--- src/rtl/dmem_arbiter.sv ---
// Two-port round-robin arbiter onto a byte-wide data memory.
// Each accepted request runs 1, 2 or 4 byte beats and then one response cycle.
module dmem_arbiter #(
    parameter int ADDR_W = 5
) (
    input  logic              clk,
    input  logic              reset,
    input  logic              p0_valid,
    input  logic              p0_we,
    input  logic [ADDR_W-1:0] p0_addr,
    input  logic [1:0]        p0_size,
    input  logic [31:0]       p0_wdata,
    output logic              p0_ready,
    output logic              p0_resp,
    output logic [31:0]       p0_rdata,
    output logic              p0_err,
    input  logic              p1_valid,
    input  logic              p1_we,
    input  logic [ADDR_W-1:0] p1_addr,
    input  logic [1:0]        p1_size,
    input  logic [31:0]       p1_wdata,
    output logic              p1_ready,
    output logic              p1_resp,
    output logic [31:0]       p1_rdata,
    output logic              p1_err,
    output logic              mem_we,
    output logic [ADDR_W-1:0] mem_addr,
    output logic [7:0]        mem_wdata,
    input  logic [7:0]        mem_rdata,
    output logic              busy
);

    typedef enum logic [1:0] {IDLE, BEAT, RESP} state_t;

    state_t            state_q;
    logic              owner_q;
    logic              prio_q;
    logic              we_q;
    logic              err_q;
    logic [ADDR_W-1:0] addr_q;
    logic [31:0]       wdata_q;
    logic [31:0]       rdata_q;
    logic [1:0]        beat_q;
    logic [1:0]        last_q;

    logic              gnt0_d;
    logic              gnt1_d;
    logic              sel_we_d;
    logic [ADDR_W-1:0] sel_addr_d;
    logic [1:0]        sel_size_d;
    logic [31:0]       sel_wdata_d;
    logic              in_beat;
    logic              in_resp;

    // prio_q names the port that wins when both request together
    always_comb begin
        gnt0_d = 1'b0;
        gnt1_d = 1'b0;
        if (state_q == IDLE && !reset) begin
            if (p0_valid && (!p1_valid || !prio_q)) begin
                gnt0_d = 1'b1;
            end else if (p1_valid) begin
                gnt1_d = 1'b1;
            end
        end
    end

    assign sel_we_d    = gnt1_d ? p1_we    : p0_we;
    assign sel_addr_d  = gnt1_d ? p1_addr  : p0_addr;
    assign sel_size_d  = gnt1_d ? p1_size  : p0_size;
    assign sel_wdata_d = gnt1_d ? p1_wdata : p0_wdata;

    always_ff @(posedge clk) begin
        if (reset) begin
            state_q <= IDLE;
            owner_q <= 1'b0;
            prio_q  <= 1'b0;
            we_q    <= 1'b0;
            err_q   <= 1'b0;
            addr_q  <= '0;
            wdata_q <= '0;
            rdata_q <= '0;
            beat_q  <= '0;
            last_q  <= '0;
        end else begin
            unique case (state_q)
                IDLE: begin
                    if (gnt0_d || gnt1_d) begin
                        owner_q <= gnt1_d;
                        prio_q  <= gnt0_d;
                        we_q    <= sel_we_d;
                        addr_q  <= sel_addr_d;
                        wdata_q <= sel_wdata_d;
                        rdata_q <= '0;
                        beat_q  <= '0;
                        // last beat index: byte 0, half 1, word 3
                        last_q  <= {sel_size_d[1], |sel_size_d};
                        err_q   <= (sel_size_d == 2'b11);
                        state_q <= (sel_size_d == 2'b11) ? RESP : BEAT;
                    end
                end
                BEAT: begin
                    if (!we_q) begin
                        rdata_q[{beat_q, 3'b000} +: 8] <= mem_rdata;
                    end
                    beat_q <= beat_q + 2'd1;
                    if (beat_q == last_q) begin
                        state_q <= RESP;
                    end
                end
                RESP: state_q <= IDLE;
                default: state_q <= IDLE;
            endcase
        end
    end

    // Gating with reset keeps an aborted beat from writing memory
    assign in_beat = (state_q == BEAT) && !reset;
    assign in_resp = (state_q == RESP) && !reset;

    assign mem_we    = in_beat && we_q;
    assign mem_addr  = in_beat ? addr_q + ADDR_W'(beat_q) : '0;
    assign mem_wdata = in_beat ? wdata_q[{beat_q, 3'b000} +: 8] : '0;
    assign busy      = (state_q != IDLE) && !reset;

    assign p0_ready = gnt0_d;
    assign p1_ready = gnt1_d;
    assign p0_resp  = in_resp && !owner_q;
    assign p1_resp  = in_resp && owner_q;
    assign p0_rdata = p0_resp ? rdata_q : '0;
    assign p1_rdata = p1_resp ? rdata_q : '0;
    assign p0_err   = p0_resp && err_q;
    assign p1_err   = p1_resp && err_q;

endmodule

--- config.mk ---
export PLATFORM = ihp-sg13g2
export DESIGN_NAME = dmem_arbiter
export DESIGN_NICKNAME = d
export VERILOG_FILES = /design/src/rtl/dmem_arbiter.sv
export SDC_FILE = /design/constraint.sdc
export NUM_CORES = 1
export LEC_CHECK = 0
export CAP_MARGIN = 10
export CELL_PAD_IN_SITES_DETAIL_PLACEMENT = 1
export CELL_PAD_IN_SITES_GLOBAL_PLACEMENT = 2
export CORE_AREA = 20 20 203 160
export DETAILED_ROUTE_END_ITERATION = 8
export DIE_AREA = 0 0 223 180
export DONT_BUFFER_PORTS = 1
export PLACE_DENSITY_LB_ADDON = 0.3
export RECOVER_POWER = 100
export SLEW_MARGIN = 20
export SYNTH_ARGS = -nofsm -noshare
export SYNTH_HDL_FRONTEND = slang
export SYNTH_SLANG_ARGS = --single-unit
--- constraint.sdc ---
create_clock -name clk -period 2.8 [get_ports clk]
set_input_delay 0.7 -clock clk [delete_from_list [all_inputs] [get_ports clk]]
set_output_delay 0.7 -clock clk [all_outputs]
set_load 0.1 [all_outputs]
==> results, run 1 <==
- The run finished, with violations left.
- The final reports fail on max-fanout violations.
- STA puts the critical path data required time at around 2.1 ns.
- The starting density of the core is ~36%.
- The worst setup path is captured at a primary output.
- The largest area contributor in the synthesized netlist is dfrbpq_1.
- The actual transition at the worst max-transition pin is approximately 0.47 ns.
- The number of vias per cell after detailed routing is between 6 and 7.
- Once the clock tree was built, the resizer swapped 0 gates to a different size.
- The count of unresolved DRC violations after routing is 0.
- The post-synthesis cell count is 566.
- The congestion estimate from routability-driven global placement came to about 0.56.
- Setup slack on the worst reg-to-reg path comes out at about 0.94 ns.
- The terminus of the critical flop-to-flop path is wdata_q[15].
- The worst hold path passes through 2 cells.
- The overall power is 3.42 mW.
- In the global route stage, Metal3 resource usage came out at roughly 14%.
- The routing usage on Metal4 is 0%.
- Ranked by total cell area, the synthesized netlist is headed by dfrbpq_1 44%, and2_1 8.3%, a221oi_1 6.7%, and3_1 6.2%, o21ai_1 4.7%.
- The total via count after detailed routing is around 4,400.
- For this run the aggregate overflow at the end of global routing stands at 0.
- The final critical path time including I/O delays and setup is around 2.6 ns.
- The total of buffers placed on input and output ports is 0.
- The H-tree depth reported by CTS is 4.
- The area occupied by registers is 0.00387 mm².
- The wire length of the first global-routing pass is 37,500 µm.
- The filler cell count in the final layout is roughly 1,800.
- The fmax is ~0.4 GHz.
- The global router's overall resource usage is 8.41%.
- The launching point of the worst reg2reg path is state_q[0].
- TritonCTS built the clock tree.
- Hold is met by slightly above 0.3 ns.
- Measured on the finished design, the core utilization comes to 43.1%.
- The worst slew margin relative to its limit is between 80% and 90%.
- Across the run, the number of max-cap violations was 0.
- The synthesized area per cell is about 16 µm².
- The detailed router's first-iteration violation count is approximately 260.
- The max-fanout violation count is 1.
- The region available for standard cell placement spans ~0.025 mm².
- The layout cell share with drive strength beyond 1 is under 10%.
- The number of placement rows is 36.
- Synthesis inferred between 70 and 80 register bits.
- The synthesized design devotes to its leading area cell type 43.6% of total area.
- Global routing used 20.1% of the available Metal2 tracks.
- The setup TNS is 0 ns.
- The path class of the tightest hold or removal check is flop to flop.
- The final critical path takes up about nine tenths of the cycle.
- Across the placement rows, the number of tap cells is 0.
- The final setup violation count is 0.
- The number of search-and-repair iterations in the first detailed-routing pass is 4.
- The signal arrival time at the worst endpoint is around 1.9 ns.
- The number of antenna violations at the first check in global routing came to 0.
- The maximum net fanout on the critical path is between 40 and 50.
- The highest-utilization routing layer at the global route stage is Metal2.
- The synthesized netlist contains 30 unique library cells.
- The top cell types in the final layout, fill and taps aside, are 115 x buf_1, 81 x and2_1, 79 x dfrbpq_1, 79 x tiehi, 53 x nor2_1.
- The sequential element share of the synthesized area is a little over two fifths.
- Detailed placement finished with a half-perimeter wire length of 20,800 µm.
- The final count of pins violating max slew is 0.
- The mapped netlist covers about 0.0089 mm².
- The placed instances occupy a cell area of approximately 0.01 mm².
- For this run, the number of Yosys warnings is 1.
- Summing all non-filler instances in the final layout gives an area of ~0.011 mm².
- The antenna diode instance count is 0.
- The library cell used as clock root buffer is buf_8.
- The most critical setup path has its startpoint at reset.
- The path with the worst hold slack has its endpoint at last_q[0].
- The footprint of the multi-input gates is ~0.0043 mm².
- The average wire per standard cell is around 34 µm.
- The worst setup path category is input pin to primary output.
- The number of buffers created by CTS is 17.
- The die span in y is between 150 and 200 µm.
- Clock tree synthesis found a total of slightly below 80 sinks.
- The clock reaches the later pin of the worst-skew pair after 0.30 ns.
- IR analysis of the VDD net gives a maximum drop of between 0.004 and 0.005 V.
- Buffers added to address setup during post-CTS repair amount to 0.
- The die covers around 0.040 mm².
- The largest net degree at the start of global routing is 42.
- The library cell used most frequently in the layout, excluding fill and tap cells, is buf_1.
- For the final database, setup skew stands at between 0.002 and 0.0025 ns.
- The worst setup path is launched from an input pin.
- The cell count of the worst reg-to-reg path is 7.
- For this design, the CTS-stage hold fixing added 0 buffers.
- The total power divided by cell area is approximately 320 mW/mm².
- Setup repair after global routing left no endpoint under its margin.
- The clock-pin slew on the worst setup and hold paths is ~0.030 ns.
- At the end of the flow, the number of nets in the layout was 826.
- The via count of the first global-routing pass is between 4,000 and 5,000.
- The maximum number of buffers from clock root to sink is 2.
- In this run the static leakage power is 862 nW.
- After detailed routing, the total wire length is 25,000 µm.
- The hold path startpoint is last_q[0].
- The post-synthesis to final-layout area growth is 20.6%.
- ~180 I/O pins were placed.
- The final antenna-violating net count is 0.
- The total count of hold-check failures in the final report came to 0.
- In this run the horizontal extent of the chip is 223 µm.
[critical path: stages]
cell and delay, ns:
nor3_1 0.13, nor2b_1 0.26, buf_1 0.21, buf_8 0.13
and2_1 0.08, buf_1 0.34
[per-stage QoR]
stage          setup WS (ns)  instances
2_1_floorplan          0.128        644
3_3_place_gp           0.393        715
3_5_place_dp           0.295        715
4_1_cts                0.288        733
5_1_grt               0.0936        733
6_report               0.230        733
[Yosys cell counts, drive strengths merged]
master and number:
and2 81, dfrbpq 79, buf 65, nor2 53, o21ai 46, and3 43, a221oi 41, nand2 40
nand3 39, a21oi 36, mux4 8, inv 6, xnor2 6, nand2b 4, a21o 3, nor2b 3
nor3 3, nand3b 2, nand4 2, nor4 2, a22oi 1, mux2 1, or2 1, tiehi 1
[logic make-up after synthesis]
family / after synthesis / share of synthesized area, %
AO/OA/AOI/OAI: 127 / 15.6
XOR/XNOR: 6 / 0.982
buffers and inverters: 71 / 7.65
flip-flops: 79 / 43.6
multiplexers: 9 / 3.64
other: 1 / 0.0818
AND/OR/NAND/NOR: 273 / 28.4
[routing by layer]
metal   vias to the layer above  wire length (µm)
Metal3                       47             11500
Metal2                     2061             13200
Metal1                     2320                 -
Metal5                        -                 0
Metal4                        0               278
[cell type report]
cell class,instances,share of cell area (%)
clock buffers,17,7.00
clock inverters,1,0.0509
inverters,6,0.305
multi-input cells,415,40.2
flip-flops and latches,79,36.2
tie cells,79,5.36
repair buffers,136,10.9
[worst max path at each step]
stage / endpoint / slack (ns) / depth (start not counted)
floorplan: mem_addr[2] / 0.13 / 4
global placement: p0_resp / 0.39 / 6
detailed placement: p0_rdata[30] / 0.29 / 7
CTS: p0_rdata[30] / 0.29 / 7
global route: p0_rdata[22] / 0.09 / 6
finish: p0_rdata[22] / 0.23 / 6
[registers in the layout, indices dropped and copies added (netlist names)]
name and flops:
last_q 2, prio_q 1, we_q 1, beat_q 2
rdata_q 32, wdata_q 32, addr_q 5, owner_q 1
state_q 2, err_q 1
[power breakdown]
part / internal (mW) / switching, mW
clock network: 0.856 / 0.371
logic: 0.153 / 0.311
registers: 1.67 / 0.0590
total: 2.68 / 0.742
No activity file was read; power rests on OpenSTA's default activity.
==> inputs of run 2 (changes only) <==
--- a/config.mk
+++ b/config.mk
@@ -5,12 +5,13 @@
 export SDC_FILE = /design/constraint.sdc
 export NUM_CORES = 1
 export LEC_CHECK = 0
+export ABC_AREA = 1
 export CAP_MARGIN = 10
 export CELL_PAD_IN_SITES_DETAIL_PLACEMENT = 1
 export CELL_PAD_IN_SITES_GLOBAL_PLACEMENT = 2
-export CORE_AREA = 20 20 203 160
+export CORE_AREA = 20 20 199 157
 export DETAILED_ROUTE_END_ITERATION = 8
-export DIE_AREA = 0 0 223 180
+export DIE_AREA = 0 0 219 177
 export DONT_BUFFER_PORTS = 1
 export PLACE_DENSITY_LB_ADDON = 0.3
 export RECOVER_POWER = 100
==> results, run 2 <==
- The cell with the largest stage delay on the worst path is buf_1.
- Setup violations remaining at the end of the flow were counted as 0.
- The via count of the first global-routing pass is around 4,800.
- The flow ran to the end, but the final reports show violations.
- Summed over all layers, the routed wires come to around 23,000 µm.
- The total count of hold-check failures in the final report is 0.
- Sorting the synthesized cells by how often they occur yields 86 x o21ai_1, 85 x a21oi_1, 79 x dfrbpq_1.
- The critical path is of the input pin to primary output type.
- The final antenna-violating net count is 0.
- The clock-pin slew on the worst setup and hold paths is ~0.03 ns.
- In the layout the commonest cells are 86 x o21ai_1, 85 x a21oi_1, 84 x buf_1.
- The max-fanout violation count is 1.
- Across all setup checks in the final design, the least slack found is 0.281 ns.
- The worst setup path is captured at a primary output.
- The width of the die is ~220 µm.
- The die area is 0.0388 mm².
- The area occupied by registers is a little under 0.004 mm².
- The largest registers in the layout are rdata_q x32, wdata_q x32, addr_q x5.
- The layout cell share with drive strength beyond 1 is 11.7%.
- The post-synthesis cell count is just over 600.
- Derived from the worst setup path, the maximum achievable clock frequency is between 0.3 and 0.4 GHz.
- In this design, the critical path's most frequently occurring cell is buf_1.
- The antenna diode instance count is 0.
- The count of unresolved DRC violations after routing is 0.
- The kind of start point of the critical path is an input pin.
- The worst supply voltage drop on vdd is between 0.007 and 0.008 V.
- Final hold analysis gives a worst-case slack of around 0.29 ns.
- The count of buffers added on input and output ports is 0.
- Summed over all nets, the half-perimeter wirelength after detailed placement is between 15,000 and 20,000 µm.
- Of all cell types, the one taking the most synthesized area is dfrbpq_1.
- The library cell used as clock root buffer is buf_8.
- The top cell type by area accounts for between 40% and 50% of the synthesized area.
- The summed instance area of the synthesized netlist is 0.00846 mm².
- The tool flagged a number of max-cap violations equal to 0.
- The core region is approximately 0.024 mm².
- The post-synthesis to final-layout area growth is 30.8%.
- For the worst flop-to-flop path, the logic depth is 10.
- The layout has about 1,700 filler cells.
- The signal on the critical path passes through inv_1 -> buf_1 -> nand3_1 -> nor2_2 -> buf_1.
- The critical path contains buffers and inverters numbering 3 combined.
- The setup fix buffers added after clock tree synthesis is 0.
- In the final design database the tool counted about 890 nets.
- In the final layout, the multi-input gates occupy roughly 0.0037 mm².
- The total via count after detailed routing is 4,361.
- On the worst path, the slowest cell contributes a delay of 0.48 ns.
- Buffers inserted during clock tree synthesis total 17.
- The number of vias per cell after detailed routing is roughly 5.5.
- In this run the mean area of a mapped cell was approximately 14 µm².
- Global routing consumed, over all layers together, about 8% of the routing resources.
- For this run, the leading register cell type out of synthesis is dfrbpq_1.
- The largest net degree at the start of global routing is 41.
- The number of antenna violations at the first check in global routing is 0.
- For the worst setup path, the data arrival time is 1.82 ns.
- The flow inserted 0 tap cells.
- The total global routing overflow is 0.
- The cell depth of the worst setup path is 5.
- In this run the deepest clock path goes through 2 buffers.
- Total power for the finished layout comes to approximately 3.2 mW.
- The required arrival time at the worst endpoint is approximately 2.1 ns.
- Along the worst path, the maximum fanout reaches 40.
- The post-route fraction of the period consumed by the critical path is between 80% and 90%.
- In this run, the number of DRC markers left after iteration 0 of detailed routing was 233.
- The floorplan has 35 rows.
- The first global-routing pass estimated around 35,000 µm of wire.
- The number of stages on the worst hold path is 2.
- The number of library cell types mapped by synthesis is 25.
- The count of synthesis-stage warnings from yosys is 1.
- Post-CTS repair changed the size of 0 cells.
- The path class of the tightest hold or removal check is flop to flop.
- OpenSTA, run right after detailed placement, puts the worst setup slack at 0.455 ns.
- Counting flops and latches in the post-synthesis netlist gives 79.
- The insertion delay of the later-clocked pin in the worst-skew pair is around 0.3 ns.
- At the end of routability-driven placement, the weighted congestion stood at 0.562.
- Summing the sequential cell areas from Yosys gives between 40% and 50% of the chip area.
- The final reports fail on max-fanout violations.
- The family with the most delay on the worst path is buffers and inverters.
- The pre-antenna-repair detailed-routing pass consisted of 4 iterations.
- The utilization of the core after routing is between 40 and 50%.
- The final critical path time including I/O delays and setup is approximately 2.5 ns.
- The average wire per standard cell is 29.5 µm.
- o21ai_1 is the most common cell in the netlist.
- The most common cell after layout, fill and taps aside is o21ai_1.
- The standby leakage power is a little under 800 nW.
- During I/O placement, the number of pins put on the boundary was 177.
- The TritonCTS clock tree is done.
- The initial utilization of the core area, before any placement, comes to 35.8%.
- The total power divided by cell area is a little under 300 mW/mm².
- In this run the tightest slew margin relative to its limit is about three quarters.
- The worst clock skew is around 0.0043 ns.
- The final count of pins violating max slew is 0.
- Setup repair after global routing left no endpoint under its margin.
- The actual transition at the worst max-transition pin is between 0.5 and 0.6 ns.
- The count of hold buffers inserted by post-cts repair is 0.
- In this run the vertical extent of the chip is ~180 µm.
- Sorting the synthesized cells by area gives the leading types as dfrbpq_1 46%, o21ai_1 9.2%, a21oi_1 9.1%, nand2_1 6.6%, nor2_1 6.5%.
- The H-tree depth reported by CTS is 4.
- The clock drives between 70 and 80 sinks.
-- run 2: worst reg2reg max path: stages (launching register included) --
cell	delay, ns
dfrbpq_1	0.25
nor2_1	0.19
nand3_1	0.26
nor2_2	0.08
buf_1	0.48
buf_2	0.26
buf_1	0.16
buf_1	0.18
nand2b_1	0.10
o21ai_1	0.06
a21oi_1	0.07
-- run 2: final timing paths --
path | from | slack, ns | endpoint
worst min-delay path | rdata_q[0] | 0.29 | rdata_q[0]
worst min register to register | rdata_q[0] | 0.29 | rdata_q[0]
worst max register to register | state_q[0] | 0.59 | wdata_q[26]
worst max-delay path | reset | 0.28 | p1_ready
-- run 2: report_power, final --
group	internal (mW)	switching, mW
registers	1.65	0.0412
clock network	0.855	0.365
logic	0.0925	0.246
-- run 2: cell type report --
class / count / area share (%)
inverter: 62 / 3.07
multi-input combinational: 419 / 33.1
clock buffer: 17 / 6.77
sequential: 79 / 35.0
clock inverter: 1 / 0.0492
tie: 79 / 5.18
timing repair buffer: 138 / 16.9
-- run 2: cell families after synthesis --
group | after synthesis | synth area share [%]
other cells | 1 | 0.0858
flops | 79 | 45.7
xor+xnor | 3 | 0.515
compound gates | 188 | 20.6
simple gates | 228 | 21.7
buf+inv | 109 | 11.4
-- run 2: metrics by stage --
| stage | TNS, ns | instances | instance area [µm²] |
|---|---|---|---|
| final | 0 | 795 | 11100 |
| after global routing | 0 | 795 | 11100 |
| after CTS | 0 | 795 | 11500 |
| after detailed placement | 0 | 777 | 10800 |
| after global placement | 0 | 777 | 10800 |
| after floorplan | -10.10 | 686 | 9350 |
-- run 2: metal layers --
metal | GRT usage, % | wire, µm
Metal2 | 20.8 | 13100
Metal3 | 12.6 | 10200
Metal4 | 0 | 133
Metal5 | 0 | 0
==> inputs of run 3 (changes only) <==
--- a/config.mk
+++ b/config.mk
@@ -9,9 +9,9 @@
 export CAP_MARGIN = 10
 export CELL_PAD_IN_SITES_DETAIL_PLACEMENT = 1
 export CELL_PAD_IN_SITES_GLOBAL_PLACEMENT = 2
-export CORE_AREA = 20 20 199 157
+export CORE_AREA = 20 20 238 133
 export DETAILED_ROUTE_END_ITERATION = 8
-export DIE_AREA = 0 0 219 177
+export DIE_AREA = 0 0 258 153
 export DONT_BUFFER_PORTS = 1
 export PLACE_DENSITY_LB_ADDON = 0.3
 export RECOVER_POWER = 100
==> results, run 3 (same netlist as run 2, synthesis figures left out) <==
- The total of buffers placed on input and output ports is 0.
- The antenna diode instance count is 0.
- The layout has ~1,700 filler cells.
- STA classifies the critical path endpoint as a primary output.
- In this run the power density over the cells is slightly below 300 mW/mm².
- Setup repair after global routing left no endpoint under its margin.
- The total area inside the core boundary comes to between 0.02 and 0.025 mm².
- The library cells used most frequently in the layout, excluding fill and tap cells, are 86 x o21ai_1, 85 x a21oi_1, 84 x buf_1.
- The footprint of the multi-input gates is 0.00367 mm².
- The number of buffers created by CTS is 17.
- Compared with the post-synthesis result, the final layout area differs by 32.3%.
- The checks that failed: max-fanout violations.
- The global placer's final weighted congestion is around 0.56.
- Along the worst hold path, the cell count comes to 2.
- The worst path in the final design needs a cycle of 2.51 ns, including I/O delays and setup.
- The number of clock sinks is 79.
- The clock-pin slew on the worst setup and hold paths is 0.03 ns.
- The number of nets in the layout is 894.
- The path category of the worst min-delay check is flop to flop.
- For the worst setup path, the data arrival time is 1.81 ns.
- The number of gates given a new drive strength after cts is 0.
- Entering global routing, the biggest net connects 41 pins.
- The standard cell area after detailed placement is around 0.011 mm².
- Measured in cells, the most critical reg-to-reg path has a length of 9.
- Dividing the detail-routed wire length by the instance count gives between 30 and 40 µm.
- The number of antenna violations at the first check in global routing is 0.
- The global router's overall resource usage is under 10%.
- Based on the critical path, the design can be clocked at up to 0.398 GHz.
- At the later pin of the worst-skew pair, clock insertion delay measures ~0.3 ns.
- In this run the deepest clock path goes through 2 buffers.
- The die span in y is roughly 150 µm.
- The utilization of the core after routing is a little under half.
- The most common cell after layout, fill and taps aside is o21ai_1.
- The setup slack of the critical path after layout is about 0.29 ns.
- The detailed router's first-iteration violation count is slightly above 200.
- Across all layers, the routed design uses 4,528 vias.
- Measured against its own limit, the worst slew margin works out to about 75%.
- The design received a total of 0 well taps at floorplan.
- The count of hold buffers inserted by post-cts repair is 0.
- The final critical path takes up 89.8% of the cycle.
- The analysis attributes to cell leakage a power of 790 nW.
- The library cell used as clock root buffer is buf_8.
- The final count of pins violating max slew was 0.
- The H-tree depth reported by CTS is 4.
- The setup fix buffers added after clock tree synthesis is 0.
- The via count of the first global-routing pass is 4,935.
- The detail route stage leaves a number of antenna-violating nets equal to 0.
- The final HPWL from detailed placement is 21,400 µm.
- In the final layout, the registers with the most flip-flops are rdata_q x32, wdata_q x32, addr_q x5.
- The max-fanout violation count is 1.
- The first detailed-routing pass ran for 4 iterations.
- TritonCTS built the clock tree.
- The post-route standard cell area excluding fillers is 0.0112 mm².
- The post-route netlist has 12.7% of its cells at a drive strength greater than 1.
- The area occupied by registers is between 0.003 and 0.004 mm².
- The die area is slightly below 0.04 mm².
- Across the run, the number of max-cap violations was 0.
- The total count of hold-check failures in the final report is 0.
- STA classifies the critical path startpoint as an input pin.
- The wire length of the first global-routing pass is between 30,000 and 40,000 µm.
- The worst setup path category is input pin to primary output.
- The count of unresolved DRC violations after routing is 0.
- The maximum net fanout on the critical path is 40.
- The number of ports placed on the die boundary is roughly 180.
- From left edge to right edge, the die measures around 260 µm.
- Setup violations remaining at the end of the flow were counted as 0.
- The number of vias per cell after detailed routing is about 5.7.
- The overall power is 3.27 mW.
- For this block, the routed nets add up to 25,400 µm of wire.
- The flow ran to the end, but the final reports show violations.
- The total global routing overflow is 0.
- The required arrival time at the worst endpoint is between 2 and 2.5 ns.
- The worst supply voltage drop on vdd is about 0.0056 V.
- The number of placement rows is 29.
- Between clock sinks in the finished design, the worst skew comes to roughly 0.0044 ns.
- The actual transition at the worst max-transition pin is 0.615 ns.
- The worst slack at placement is roughly 0.45 ns.
- For this configuration, the core starts out at a cell density of 35.5%.
==> run 3: metrics by stage <==
step           std cells  hold slack [ns]  setup TNS, ns
2_1_floorplan        686            0.270         -10.10
3_3_place_gp         783            0.286              0
3_5_place_dp         783            0.291              0
4_1_cts              801            0.300              0
5_1_grt              801            0.315              0
6_report             801            0.292              0
==> run 3: metal layers <==
layer / GRT usage (%) / vias to the layer above / wire length, µm
Metal4: 0 / 2 / 328
Metal5: 0 / - / 31
Metal1: - / 2358 / -
Metal2: 21.2 / 2131 / 13700
Metal3: 14.1 / 37 / 11400
==> run 3: critical path, stage by stage <==
cell and delay, ns:
inv_1 0.13, nand2_1 0.29, buf_1 0.22, a21oi_1 0.10, buf_1 0.37
==> run 3: power breakdown <==
part	switching, mW	internal (mW)
clock	0.374	0.855
combinational	0.256	0.0982
sequential	0.0438	1.65
total	0.674	2.60
==> run 3: path summary, 6_finish.rpt <==
check / to / from / slack [ns]
worst min register to register: rdata_q[19] / rdata_q[19] / 0.29
worst min-delay path: rdata_q[19] / rdata_q[19] / 0.29
worst max register to register: wdata_q[19] / state_q[0] / 0.85
worst max-delay path: mem_wdata[0] / reset / 0.29
==> run 3: final cells by class <==
class                      count  area share [%]
sequential                    79            34.6
multi-input combinational    419            32.8
timing repair buffer         144            17.7
clock buffer                  17            6.69
tie                           79            5.12
inverter                      62            3.01
clock inverter                 1          0.0486
